==> config.mk <==
export PLATFORM = ihp-sg13g2
export DESIGN_NAME = sequenciador_instrucoes
export DESIGN_NICKNAME = d
export VERILOG_FILES = /design/src/rtl/sequenciador_instrucoes_pkg.sv /design/src/rtl/sequenciador_instrucoes_memoria_programa.sv /design/src/rtl/sequenciador_instrucoes.sv
export SDC_FILE = /design/constraint.sdc
export NUM_CORES = 1
export LEC_CHECK = 0
export ABC_AREA = 1
export BUFFER_PORTS_ARGS = -buffer_cell sg13g2_buf_2
export CAP_MARGIN = 20
export CORE_ASPECT_RATIO = 1.4
export CORE_UTILIZATION = 54
export DETAILED_ROUTE_END_ITERATION = 7
export GPL_TIMING_DRIVEN = 0
export PLACE_DENSITY = 0.74
export SETUP_SLACK_MARGIN = 0.05
export SYNTH_ARGS = -nofsm -noshare
export SYNTH_HDL_FRONTEND = slang
export SYNTH_SLANG_ARGS = --single-unit
export TNS_END_PERCENT = 30
==> constraint.sdc <==
create_clock -name clk -period 1.1 [get_ports clk]
set_input_delay 0.165 -clock clk [delete_from_list [all_inputs] [get_ports clk]]
set_output_delay 0.165 -clock clk [all_outputs]
set_load 0.01 [all_outputs]
==> src/rtl/sequenciador_instrucoes_pkg.sv <==
// rtl/sequenciador_instrucoes_pkg.sv - shared opcodes, sequencer states and instruction width
package sequenciador_instrucoes_pkg;

   localparam int INSTR_W = 18;

   // Opcodes live in the top three bits of an instruction word; the CPU decodes the same values.
   localparam logic [2:0] OP_LOAD    = 3'd0;
   localparam logic [2:0] OP_ADD     = 3'd1;
   localparam logic [2:0] OP_ADDI    = 3'd2;
   localparam logic [2:0] OP_SUB     = 3'd3;
   localparam logic [2:0] OP_SUBI    = 3'd4;
   localparam logic [2:0] OP_MUL     = 3'd5;
   localparam logic [2:0] OP_CLEAR   = 3'd6;
   localparam logic [2:0] OP_DISPLAY = 3'd7;

   typedef enum logic [1:0] {
      OCIOSO    = 2'd0,
      EMITIR    = 2'd1,
      INTERVALO = 2'd2,
      PAUSA     = 2'd3
   } estado_t;

   function automatic logic [2:0] opcode_de(input logic [INSTR_W-1:0] instr);
      return instr[INSTR_W-1 -: 3];
   endfunction

endpackage

==> src/rtl/sequenciador_instrucoes_memoria_programa.sv <==
// rtl/sequenciador_instrucoes_memoria_programa.sv - program store, synchronous write, asynchronous read
module memoria_programa
   import sequenciador_instrucoes_pkg::*;
#(
   parameter int DEPTH   = 8,
   parameter int INSTR_W = sequenciador_instrucoes_pkg::INSTR_W
) (
   input  logic                     clk,
   input  logic                     we,
   input  logic [$clog2(DEPTH)-1:0] waddr,
   input  logic [INSTR_W-1:0]       wdata,
   input  logic [$clog2(DEPTH)-1:0] raddr,
   output logic [INSTR_W-1:0]       rdata
);

   logic [INSTR_W-1:0] mem [DEPTH];

   // Storage is deliberately left unreset; clearing the program only rewinds the pointers.
   always_ff @(posedge clk) begin
      if (we) begin
         mem[waddr] <= wdata;
      end
   end

   assign rdata = mem[raddr];

endmodule

==> src/rtl/sequenciador_instrucoes.sv <==
// rtl/sequenciador_instrucoes.sv - stores switch instructions and replays them to the CPU with paced strobes
module sequenciador_instrucoes
   import sequenciador_instrucoes_pkg::*;
#(
   parameter int DEPTH      = 8,
   parameter int INSTR_W    = sequenciador_instrucoes_pkg::INSTR_W,
   parameter int GAP_CYCLES = 1000
) (
   input  logic                       clk,
   input  logic                       reset_n,
   input  logic                       ligado,
   input  logic                       carregar,
   input  logic                       limpar,
   input  logic                       executar,
   input  logic                       modo_passo,
   input  logic [INSTR_W-1:0]         instrucao_in,
   input  logic                       cpu_pronto,
   output logic [INSTR_W-1:0]         instrucao_out,
   output logic                       emitir,
   output logic                       ocupado,
   output logic [$clog2(DEPTH):0]     contagem,
   output logic [$clog2(DEPTH)-1:0]   indice,
   output logic                       vazio,
   output logic                       cheio,
   output logic                       erro
);

   localparam int AW = $clog2(DEPTH);
   localparam int CW = AW + 1;
   localparam int GW = $clog2(GAP_CYCLES + 1);
   localparam logic [CW-1:0] DEPTH_C  = CW'(DEPTH);
   localparam logic [GW-1:0] GAP_LAST = GW'(GAP_CYCLES - 1);

   estado_t            estado, estado_nxt;
   logic [AW-1:0]      idx, idx_nxt;
   logic [GW-1:0]      gap, gap_nxt;
   logic [CW-1:0]      contagem_nxt;
   logic [AW-1:0]      indice_nxt;
   logic [INSTR_W-1:0] instr_nxt;
   logic [INSTR_W-1:0] prog_dado;
   logic [AW-1:0]      ultimo;
   logic               emitir_nxt, erro_nxt, grava, apagar;

   memoria_programa #(.DEPTH(DEPTH), .INSTR_W(INSTR_W)) u_memoria (
      .clk   (clk),
      .we    (grava),
      .waddr (contagem[AW-1:0]),
      .wdata (instrucao_in),
      .raddr (idx),
      .rdata (prog_dado)
   );

   assign apagar  = limpar | ~ligado;
   assign ultimo  = AW'(contagem - 1'b1);
   assign ocupado = (estado != OCIOSO);
   assign vazio   = (contagem == '0);
   assign cheio   = (contagem == DEPTH_C);

   // State, pointers and all outputs advance together; reset_n wipes them without a clock.
   always_ff @(posedge clk or negedge reset_n) begin
      if (!reset_n) begin
         estado        <= OCIOSO;
         idx           <= '0;
         gap           <= '0;
         contagem      <= '0;
         indice        <= '0;
         instrucao_out <= '0;
         emitir        <= 1'b0;
         erro          <= 1'b0;
      end else begin
         estado        <= estado_nxt;
         idx           <= idx_nxt;
         gap           <= gap_nxt;
         contagem      <= contagem_nxt;
         indice        <= indice_nxt;
         instrucao_out <= instr_nxt;
         emitir        <= emitir_nxt;
         erro          <= erro_nxt;
      end
   end

   // Next state and outputs; clear/power-off overrides everything, loads are frozen during a run.
   always_comb begin
      estado_nxt   = estado;
      idx_nxt      = idx;
      gap_nxt      = gap;
      contagem_nxt = contagem;
      indice_nxt   = indice;
      instr_nxt    = instrucao_out;
      emitir_nxt   = 1'b0;
      erro_nxt     = erro;
      grava        = 1'b0;
      if (apagar) begin
         estado_nxt   = OCIOSO;
         idx_nxt      = '0;
         gap_nxt      = '0;
         contagem_nxt = '0;
         instr_nxt    = '0;
         if (!ligado) begin
            erro_nxt = 1'b0;
         end
      end else begin
         if (carregar && estado != OCIOSO) begin
            erro_nxt = 1'b1;
         end
         case (estado)
            OCIOSO: begin
               if (carregar) begin
                  if (cheio) begin
                     erro_nxt = 1'b1;
                  end else begin
                     grava        = 1'b1;
                     contagem_nxt = contagem + 1'b1;
                  end
               end else if (executar && !vazio) begin
                  idx_nxt    = '0;
                  estado_nxt = EMITIR;
               end
            end
            EMITIR: begin
               if (cpu_pronto) begin
                  emitir_nxt = 1'b1;
                  instr_nxt  = prog_dado;
                  indice_nxt = idx;
                  gap_nxt    = '0;
                  estado_nxt = INTERVALO;
               end
            end
            INTERVALO: begin
               if (gap == GAP_LAST) begin
                  if (idx == ultimo) begin
                     estado_nxt = OCIOSO;
                  end else begin
                     idx_nxt    = idx + 1'b1;
                     estado_nxt = modo_passo ? PAUSA : EMITIR;
                  end
               end else begin
                  gap_nxt = gap + 1'b1;
               end
            end
            PAUSA: begin
               if (executar || !modo_passo) begin
                  estado_nxt = EMITIR;
               end
            end
            default: estado_nxt = OCIOSO;
         endcase
      end
   end

endmodule
Yosys cells after proc, flatten, opt, wreduce, memory -nomap -nowiden
Memories as Yosys holds them, arrays and structs flattened.
Index checks and enable logic that the tools add are counted.
{"block": "classes", "n_addsub": 4, "eq_ne": 15, "mux": 41, "bitwise_logic": 3, "n_reduce_logical": 20}
{"cell": "two-way mux 18 bit", "n": 3}
{"cell": "two-way mux 10 bit", "n": 3}
{"cell": "inequality test 3 bit (second input constant)", "n": 7}
{"cell": "one-hot mux 10 bit (2 select lines)", "n": 1}
{"cell": "two-way mux 2 bit", "n": 8}
{"cell": "two-way mux 4 bit", "n": 4}
{"cell": "two-way mux 1 bit", "n": 15}
{"cell": "two-way mux 3 bit", "n": 5}
{"cell": "adder 10 x 1 -> 10 bit (second input constant)", "n": 1}
{"cell": "equality test 10 bit (second input constant)", "n": 1}
{"cell": "AND reduction 5 bit", "n": 2}
{"cell": "nonzero test 2 bit", "n": 5}
{"cell": "AND reduction 3 bit", "n": 3}
{"cell": "one-hot mux 2 bit (4 select lines)", "n": 1}
{"cell": "one-hot mux 3 bit (2 select lines)", "n": 1}
{"cell": "nonzero test 3 bit", "n": 2}
{"cell": "adder 4 x 1 -> 4 bit (second input constant)", "n": 1}
{"cell": "equality test 2 bit (second input constant)", "n": 2}
{"cell": "equality test 4 bit (second input constant)", "n": 1}
{"cell": "logical NOT 4 bit", "n": 1}
{"cell": "adder 3 x 1 -> 3 bit (second input constant)", "n": 1}
{"cell": "equality test 3 bit", "n": 1}
{"cell": "subtractor 3 x 1 -> 3 bit (second input constant)", "n": 1}
{"cell": "equality test 2 x 1 -> 1 bit (second input constant)", "n": 1}
{"cell": "9 further kinds", "n": 12}
{"block": "word_totals", "register_bits": 42, "mem_bits_rw": 144, "output_inout_bits": 30, "elab_cells": 92, "mem_count": 1}
{"memory": "u_memoria.mem", "words": 8, "width": 18, "rd": 1, "rd_clocked_by_memory_dff": 0, "write_ports": 1, "line_no": "sequenciador_instrucoes_memoria_programa.sv:16", "rtl": "logic [INSTR_W-1:0] mem [DEPTH];"}

Depth between registers and ports, before layout
Gate-level depths: netlist (run 1).
{"block": "logic_depth", "word_depth": 7, "ltp_mapped": 12}

Hierarchy
Synthesis (run 1) repeated with hierarchy kept, for this count alone.
{"block": "unflattened", "hier_cells": 1196, "hier_area_um2": 17648.6}
{"mod": "memoria_programa", "n_inst": 1, "cells_each": 940, "area_each_um2": 13838.4, "seq_area_each_um2": 7054.4}
{"mod": "sequenciador_instrucoes", "n_inst": 1, "cells_each": 256, "area_each_um2": 3810.2, "seq_area_each_um2": 2057.5}

Worst setup path after synthesis (run 1)
No wires, ideal clock.
{"block": "synth_path", "path_kind": "flip-flop to flip-flop", "startpoint": "register estado[1]", "endpoint": "memory u_memoria.mem[3][2]", "setup_ns": 0.125, "arrival_time_ns": 0.940, "required_ns": 0.975, "setup_slack_ns": 0.035, "path_stages_with_launch": 11, "path_buffers": 2, "period_less_slack_ns": 1.065, "path_cell_list": "dfrbpq_1 -> nor2_2 -> inv_2 -> nor3_2 -> nand2_2 -> inv_4 -> nand3_1 -> buf_8 -> buf_8 -> nand2_1 -> o21ai_1"}
{"block": "synth_via", "elab_chain_len": 5}
{"item": "start: declaration", "line_no": "sequenciador_instrucoes.sv:34", "rtl": "estado_t estado, estado_nxt;"}
{"item": "start signal: assignment", "line_no": "sequenciador_instrucoes.sv:71", "rtl": "estado <= estado_nxt;"}
{"item": "logical NOT 2 bit", "line_no": "sequenciador_instrucoes.sv:106", "rtl": "case (estado)"}
{"item": "two-way mux 1 bit", "line_no": "sequenciador_instrucoes.sv:106"}
{"item": "two-way mux 1 bit", "line_no": "sequenciador_instrucoes.sv:93", "rtl": "if (apagar) begin"}
{"item": "two-way mux 1 bit", "line_no": "sequenciador_instrucoes_memoria_programa.sv:20", "rtl": "if (we) begin"}
{"item": "two-way mux 1 bit (not written as such)", "line_no": "sequenciador_instrucoes_memoria_programa.sv:21", "rtl": "mem[waddr] <= wdata;"}
{"item": "end: declaration", "line_no": "sequenciador_instrucoes_memoria_programa.sv:16"}
Every way passes these cells.

Worst setup path in the final report (run 1)
{"block": "layout_path", "startpoint": "register estado[0]", "endpoint": "memory u_memoria.mem[3][13]"}
The elaborated chain is that of the path after synthesis.

==> results of run 1 <==
## through the flow
| step | power, W | instances |
|---|---|---|
| final | 0.0195 | 1364 |
| after global routing | 0.0200 | 1364 |
| after CTS | 0.0191 | 1348 |
| after detailed placement | 0.0124 | 1235 |
| after global placement | 0.0123 | 1168 |
| after floorplan | 0.0119 | 1113 |
## cell usage after synthesis, drive strengths merged
library cell / n
nand2: 225
dfrbpq: 186
o21ai: 177
nand3: 81
inv: 66
buf: 61
nand2b: 59
nor2: 33
a21oi: 28
a22oi: 27
nor3: 10
nor2b: 4
a21o: 2
mux2: 2
nand3b: 2
a221oi: 1
and2: 1
and3: 1
nand4: 1
or2: 1
tiehi: 1
xor2: 1
## routing by layer
layer   vias up  track usage, %  share of wire [%]
Metal2     4148            36.2                 51
Metal4       10            1.82                 11
Metal3      617            17.8                 38
Metal5        -               0              0.064
Metal1     4025               -                  -
## final timing paths
check	from	endpoint	slack (ns)	cells after the start
min in group asynchronous	reset_n	idx[2]	0.14	2
max	estado[0]	u_memoria.mem[3][13]	-0.27	11
max in group asynchronous	reset_n	indice[1]	0.45	4
min reg2reg	u_memoria.mem[1][11]	u_memoria.mem[1][11]	0.29	2
min	carregar	erro	0.04	4
max reg2reg	estado[0]	u_memoria.mem[3][13]	-0.27	11
## cell families (layout without fill, tap and decap cells)
logic type	after synthesis	after routing	synth area share [%]
compound gates	235	235	13.5
xor+xnor	1	1	0.0892
buf+inv	127	378	9.04
flops	186	186	56.0
mux	2	2	0.223
other cells	1	144	0.0446
simple gates	418	418	21.1
## power groups by stage
stage,sequential (W),combinational (W),clock (W)
after floorplan,0.0107,0.00114,0
after global placement,0.0108,0.00152,0
after detailed placement,0.0108,0.00161,0
after CTS,0.0107,0.00184,0.00649
after global routing,0.0108,0.00229,0.00684
final,0.0108,0.00210,0.00657
## cell type report
cell class,instances,area (um^2)
repair buffers,196,3460
multi-input cells,656,5950
tie cells,144,1050
clock buffers,49,1500
plain buffers,61,1640
clock inverters,6,32.7
flip-flops and latches,186,9120
fillers,1088,6170
inverters,66,412
## state kept, by name, indices dropped and copies added (netlist names)
name / cells
u_memoria.mem: 144
indice: 3
contagem: 4
emitir: 1
erro: 1
idx: 3
estado: 2
gap: 10
instrucao_out: 18
## worst max-delay path, delay by kind of cell (launching register included)
kind | cells | cell delay [ns]
buffers and inverters | 6 | 0.43
flip-flops | 1 | 0.19
AND/OR/NAND/NOR | 4 | 0.44
AO/OA/AOI/OAI | 1 | 0.14
## what timing repair did
item | in CTS | in global routing
setup buffers | 59 | 19
endpoints found under the hold margin | 1 | 0
setup endpoints to repair | 182 | 187
gates resized for setup | 292 | 59
pin swaps | 46 | 32
hold buffers | 1 | 0
==> impl_metrics.yaml, run 1 <==
outcome:
  status: "finished with violations"
  violations: "max-fanout violations, negative setup slack"
timing:
  fin_skew_ns: 0.0100
  slew_headroom_pct: 88.9
  clock.fmax_mhz: 729
  finalMaxSlewViolations: 0
  tightest_slew_ns: 0.277
  setup_viol: 178
  rsz0062_at_grt: "yes"
  hold_slack_ns: 0.0379
  setup_slack_ns: -0.271
  drv_fanout: 1
  fin_tns_setup_ns: -29.04
  hold_viol_final: 0
  min_period_ns: 1.37
  fin_crit_sh_pct: 125
critical_path:
  slowest_delay_ns: 0.19
  path_cells: "nor2_2 > inv_2 > nor3_2 > nand2_2 > inv_4 > nand3_1 > buf_8 > buf_16 > buf_16 > buf_16 > o21ai_1"
  endpoint_kind: "register"
  crit_top_cell: "buf_16"
  required_ns: 1.32
  worstPathArrival_ns: 1.59
  worstSetupPathType: "reg -> reg"
  crit_slowest_cell: "dfrbpq_2"
  critPathLaunchType: "register"
  worst-path-max-fanout: 8
global_route:
  grtUsageTotal_pct: 13.4
  grt_pass1_vias: 8245
  antenna_found_initial: 0
  grt_pass1_wl_um: 64000
  grt_max_degree: 17
  overflow: 0
pwr:
  p_leak_nw: 617
  seq_power_share_pct: 55.4
  clkPwrFrac_pct: 33.8
  power_density_nw_per_um2: 840
  combPwrFrac_pct: 10.8
  p_sw_share_pct: 19.0
  peakVddDrop_mv: 11.7
  p_int_w: 0.0158
  p_switching_w: 0.00370
synth:
  syn-instance-count: 970
  ys_types: 32
  syn_area_um2: 16300
  yosys.area.top_type: "dfrbpq_1"
  synth_area_leaders: "dfrbpq_1 (56%), o21ai_1 (9.9%), nand2_1 (9.1%)"
  syn_area_per_cell_um2: 16.8
  ys_seq_area_share_pct: 56.0
  synth_top_area_share_pct: 56.0
  synth-seq-cells: 186
  yosysWarnings: 1
cts:
  root_buffer: "buf_8"
  clk_pin_slew_ns: 0.03
  cts.path.max_buffers: 3
  htreeDepth: 5
  clk_latency_ns: 0.38
  clock_sinks: 186
  cts_tree: "built"
  numCtsBuffers: 49
route:
  antenna_left: 0
  dr.pass1.iters: 6
  metal4_wirelength_um: 5120
  drc: 0
  totalWireLength_um: 45600
  viasPerCell: 6.45
  wl_metal3_um: 17400
  vias: 8800
  avgRoutedWirePerCell_um: 33.4
  first_iter_violations: 958
  drt-metal2-wl_um: 23100
floorplan:
  tapCellCount: 0
  start_util_pct: 55.5
  fp.dieW_um: 182
  core_area_um2: 29300
  ioPinCount: 56
  rows: 53
  dieArea_um2: 43700
  die_h_um: 240
cells_and_area:
  nNetsFinal: 1386
  fin_util_pct: 79.0
  drive_above_1_share_pct: 26.3
  fin_area_um2: 23200
  syn_to_final_growth_pct: 42.3
  mostFrequentLayoutCells: "dfrbpq_1 (179), o21ai_1 (177), nand2_1 (157), tiehi (144), buf_8 (87)"
  mostFrequentLayoutCell: "dfrbpq_1"
  antenna-diode-count: 0
place:
  dp_hpwl_um: 29000
  place_ws_ns: -0.772
  placed_area_um2: 18400
  port_buffers: 55
  gp_congestion: 0.481
hold_path:
  hp-class: "in -> reg"
job:
  maxCapViolCount: 0
No activity file was read; power rests on OpenSTA's default activity.
==> run 2, diff against run 1 <==
- CORE_ASPECT_RATIO: 1.4 -> 0.7
- PLACE_DENSITY: 0.74 -> 0.78
==> impl_metrics.yaml, run 2 (synthesis results as in run 1) <==
outcome:
  status: "finished with violations"
  violations: "max-fanout violations, negative setup slack"
floorplan:
  ioPinCount: 56
  die_h_um: 180
  dieArea_um2: 43700
  fp.dieW_um: 243
  start_util_pct: 54.8
  rows: 38
  core_area_um2: 29700
  tapCellCount: 0
critical_path:
  worstSetupPathType: "reg -> reg"
  worstPathArrival_ns: 1.58
  crit_path_start: "estado[0]"
  critPathLaunchType: "register"
  required_ns: 1.32
  path_cells: "nor2_2 > inv_2 > nor3_2 > nand2_2 > inv_4 > buf_1 > nand2_2 > buf_8 > buf_16 > buf_16 > buf_16 > o21ai_1"
  worst-path-max-fanout: 8
  crit_top_cell: "buf_16"
  crit_slowest_cell: "dfrbpq_2"
  slowest_delay_ns: 0.19
  critPathTopFamily: "buffers and inverters"
  endpoint_kind: "register"
  worstReg2RegStart: "estado[0]"
  path_buf_inv: 7
timing:
  rsz0062_at_grt: "yes"
  clock.fmax_mhz: 736
  setup_viol: 176
  slew_headroom_pct: 87.1
  setup_slack_ns: -0.258
  min_period_ns: 1.36
  fin_tns_setup_ns: -24.78
  tightest_slew_ns: 0.323
  fin_skew_ns: 0.00689
  fin_crit_sh_pct: 123
  drv_fanout: 1
  hold_slack_ns: 0.0589
  finalMaxSlewViolations: 0
  hold_viol_final: 0
pwr:
  combPwrFrac_pct: 9.9
  peakVddDrop_mv: 14.8
  seq_power_share_pct: 56.0
  p_sw_share_pct: 18.7
  p_int_w: 0.0156
  power_density_nw_per_um2: 844
  p_switching_w: 0.00360
  p_leak_nw: 657
  clkPwrFrac_pct: 34.2
route:
  avgRoutedWirePerCell_um: 34.0
  totalWireLength_um: 45700
  antenna_left: 0
  viasPerCell: 6.31
  first_iter_violations: 807
  drc: 0
  dr.pass1.iters: 5
  vias: 8497
global_route:
  grt_max_degree: 17
  antenna_found_initial: 0
  grt_pass1_wl_um: 64100
  grtUsageTotal_pct: 13.1
  grt_pass1_vias: 8076
  overflow: 0
cells_and_area:
  largest_register_ffs: 144
  nNetsFinal: 1368
  multi_input_area_um2: 5900
  fin_util_pct: 76.7
  seq_area_um2: 9130
  drive_above_1_share_pct: 25.6
  syn_to_final_growth_pct: 40.1
  reg.largest.list: "u_memoria.mem: 144 flops, instrucao_out: 18 flops, gap: 10 flops"
  antenna-diode-count: 0
  top_register: "u_memoria.mem"
  fillers: 1132
  mostFrequentLayoutCell: "dfrbpq_1"
  mostFrequentLayoutCells: "dfrbpq_1 (178), o21ai_1 (177), nand2_1 (161), tiehi (144), nand3_1 (81)"
  fin_area_um2: 22800
cts:
  cts_tree: "built"
  clk_latency_ns: 0.38
  root_buffer: "buf_8"
  clk_pin_slew_ns: 0.03
  numCtsBuffers: 49
  cts.path.max_buffers: 3
  clock_sinks: 186
  htreeDepth: 5
hold_path:
  hp-class: "in -> reg"
  min-delay-start: "carregar"
job:
  maxCapViolCount: 0
place:
  placed_area_um2: 18400
  gp_congestion: 0.459
  dp_hpwl_um: 29300
  port_buffers: 55
## run 2: changes by cell type in the layout (fill, tap and decap cells not counted), sizes merged
cell,before,now
buf,305,287
## run 2: power by group through the flow
stage	clock network (W)	logic (W)	registers, W
6_report	0.00658	0.00190	0.0108
5_1_grt	0.00684	0.00209	0.0108
4_1_cts	0.00652	0.00174	0.0107
3_5_place_dp	0	0.00156	0.0108
3_3_place_gp	0	0.00146	0.0108
2_1_floorplan	0	0.00114	0.0107
## run 2: final cells by class
| class | instances | share of cell area (%) |
|---|---|---|
| tie | 144 | 4.58 |
| inverter | 66 | 1.82 |
| timing repair buffer | 178 | 14.0 |
| sequential | 186 | 40.0 |
| clock buffer | 49 | 6.60 |
| multi-input combinational | 656 | 25.9 |
| clock inverter | 6 | 0.143 |
| buffer | 61 | 6.92 |
## run 2: final timing paths
path / cells past startpoint / slack [ns] / end
worst min-delay path: 4 / 0.06 / erro
worst max-delay path: 12 / -0.26 / u_memoria.mem[7][1]
worst min register to register: 2 / 0.29 / u_memoria.mem[0][0]
min in group asynchronous: 2 / 0.15 / idx[0]
max in group asynchronous: 4 / 0.31 / indice[1]
worst max register to register: 12 / -0.26 / u_memoria.mem[7][1]
## run 2: what timing repair did
item | CTS | global route
endpoints found under the hold margin | 1 | 0
gates resized for setup | 258 | 81
hold buffers | 1 | 0
pin swaps | 28 | 25
setup buffers | 43 | 17
endpoints found under the setup margin | 183 | 186
## run 2: worst reg2reg max path, stage delays in order, from the launching register on
cell and delay [ns]:
dfrbpq_2 0.19, nor2_2 0.07, inv_2 0.04, nor3_2 0.14, nand2_2 0.10, inv_4 0.05, buf_1 0.08, nand2_2 0.06
buf_8 0.10, buf_16 0.08, buf_16 0.08, buf_16 0.08, o21ai_1 0.13
## run 2: routing by layer
| layer | up-vias | track usage [%] | routed length [um] |
|---|---|---|---|
| Metal2 | 3967 | 31.3 | 21900 |
| Metal4 | 30 | 0.442 | 3690 |
| Metal1 | 3984 | - | - |
| Metal5 | - | 0.176 | 336 |
| Metal3 | 516 | 21.5 | 19800 |
## run 2: metrics by stage
stage,setup WS (ns),power (W),cells
6_report,-0.258,0.0192,1346
5_1_grt,-0.297,0.0197,1346
4_1_cts,-0.186,0.0190,1333
3_5_place_dp,-0.813,0.0124,1235
3_3_place_gp,-0.240,0.0122,1168
2_1_floorplan,0.0391,0.0119,1113
==> run 3, diff against run 2 <==
- CORE_UTILIZATION: 54 -> 35
- PLACE_DENSITY: 0.78 -> 0.54
- SKIP_LAST_GASP: not set -> 1
==> impl_metrics.yaml, run 3 (synthesis results as in run 1) <==
place:
  gp_congestion: 0.458
  port_buffers: 55
  dp_hpwl_um: 31800
  place_ws_ns: -0.850
critical_path:
  path_buf_inv: 6
  rr_endpoint: "u_memoria.mem[6][4]"
  path_cells: "nor2_2 > inv_2 > nor3_2 > nand2_2 > inv_4 > nand3_1 > buf_8 > buf_16 > buf_16 > buf_16 > o21ai_1"
  path_depth: 11
  required_ns: 1.34
  worstPathArrival_ns: 1.50
  endpoint_kind: "register"
  worstSetupEndpoint: "u_memoria.mem[6][4]"
  worstReg2RegStart: "estado[0]"
  crit_path_start: "estado[0]"
  regToRegSetupSlack_ns: -0.16
  worstRegToRegCells: 11
  crit_top_cell: "buf_16"
  slowest_delay_ns: 0.19
  worstSetupPathType: "reg -> reg"
  crit_slowest_cell: "dfrbpq_2"
  worst-path-max-fanout: 8
  critPathLaunchType: "register"
  critPathTopFamily: "buffers and inverters"
cells_and_area:
  top_register: "u_memoria.mem"
  antenna-diode-count: 0
  mostFrequentLayoutCells: "dfrbpq_1 (180), o21ai_1 (177), nand2_1 (170), tiehi (144), buf_1 (95)"
  nNetsFinal: 1408
  drive_above_1_share_pct: 23.7
  largest_register_ffs: 144
  fillers: 2567
  mostFrequentLayoutCell: "dfrbpq_1"
  reg.largest.list: "u_memoria.mem: 144 flops, instrucao_out: 18 flops, gap: 10 flops"
  syn_to_final_growth_pct: 42.3
cts:
  cts_tree: "built"
  clock_sinks: 186
  numCtsBuffers: 49
  root_buffer: "buf_8"
  clk_latency_ns: 0.38
  clk_pin_slew_ns: 0.03
  htreeDepth: 5
  cts.path.max_buffers: 3
floorplan:
  core_area_um2: 45700
  die_h_um: 215
  ioPinCount: 56
  dieArea_um2: 63100
  tapCellCount: 0
  fp.dieW_um: 293
  rows: 47
  start_util_pct: 35.6
route:
  antenna_left: 0
  totalWireLength_um: 44500
  drc: 0
  first_iter_violations: 378
  avgRoutedWirePerCell_um: 32.1
  viasPerCell: 5.71
  dr.pass1.iters: 7
  vias: 7912
pwr:
  p_leak_nw: 1600
  peakVddDrop_mv: 27.9
  power_density_nw_per_um2: 836
  p_total_w: 0.0194
timing:
  finalMaxSlewViolations: 0
  fin_crit_sh_pct: 115
  setup_viol: 177
  hold_viol_final: 0
  rsz0062_at_grt: "yes"
  setup_slack_ns: -0.161
  fin_skew_ns: 0.00496
  slew_headroom_pct: 87.0
  tightest_slew_ns: 0.326
  drv_fanout: 1
  clock.fmax_mhz: 793
  min_period_ns: 1.26
global_route:
  grtUsageTotal_pct: 9.13
  grt_max_degree: 17
  grt_pass1_vias: 8020
  antenna_found_initial: 0
  overflow: 0
  grt_pass1_wl_um: 62300
outcome:
  violations: "max-fanout violations, negative setup slack"
  status: "finished with violations"
job:
  maxCapViolCount: 0
hold_path:
  hp-class: "in -> async"
## run 3: cell count changes in the layout (fill, tap and decap cells not counted), sizes merged
cell and delta:
buf +40
## run 3: final cells by class
| class | count | area (um^2) | share of cell area, % |
|---|---|---|---|
| Timing Repair Buffer | 218 | 3550 | 15.3 |
| Clock inverter | 6 | 32.7 | 0.141 |
| Tie cell | 144 | 1050 | 4.51 |
| Clock buffer | 49 | 1500 | 6.49 |
| Multi-Input combinational cell | 656 | 5890 | 25.4 |
| Sequential cell | 186 | 9120 | 39.4 |
| Buffer | 61 | 1610 | 6.93 |
| Inverter | 66 | 417 | 1.80 |
## run 3: repair_timing
item                                    4_1_cts  5_1_grt
endpoints found under the hold margin         1        0
resized for setup                           212       98
endpoints found under the setup margin      181      188
pin swaps                                    13       12
setup buffers                                65       37
hold buffers                                  1        0
## run 3: metrics by stage
step / TNS [ns] / instances / area [um^2] / hold slack, ns / util (%)
6_report: -18.52 / 1386 / 23200 / 0.0494 / 50.7
5_1_grt: -32.86 / 1386 / 23200 / 0.0174 / 50.7
4_1_cts: -23.13 / 1354 / 22000 / 0.0120 / 48.1
3_5_place_dp: -109.54 / 1234 / 18400 / 0.280 / 40.2
3_3_place_gp: -28.20 / 1168 / 17900 / 0.274 / 39.1
2_1_floorplan: 0 / 1113 / 17400 / 0.262 / -
## run 3: worst min path at each step
| stage | slack [ns] | cells past startpoint | to |
|---|---|---|---|
| final | 0.05 | 1 | estado[1] |
| after global routing | 0.02 | 1 | estado[1] |
| after CTS | 0.01 | 4 | erro |
| after detailed placement | 0.28 | 2 | u_memoria.mem[1][6] |
| after global placement | 0.27 | 2 | u_memoria.mem[4][5] |
| after floorplan | 0.26 | 0 | contagem[0] |
## run 3: power breakdown
group | total (W) | switching, W | internal [W]
sequential | 0.0107 | 0.000322 | 0.0104
combinational | 0.00208 | 0.00102 | 0.00106
clock | 0.00656 | 0.00222 | 0.00433
## run 3: per-layer routing
layer   up-vias  GRT usage, %  routed length (um)
Metal1     4067             -                   -
Metal2     3662          19.3               20800
Metal3      173          17.3               22400
Metal4       10        0.0624                1130
Metal5        -             0                  59
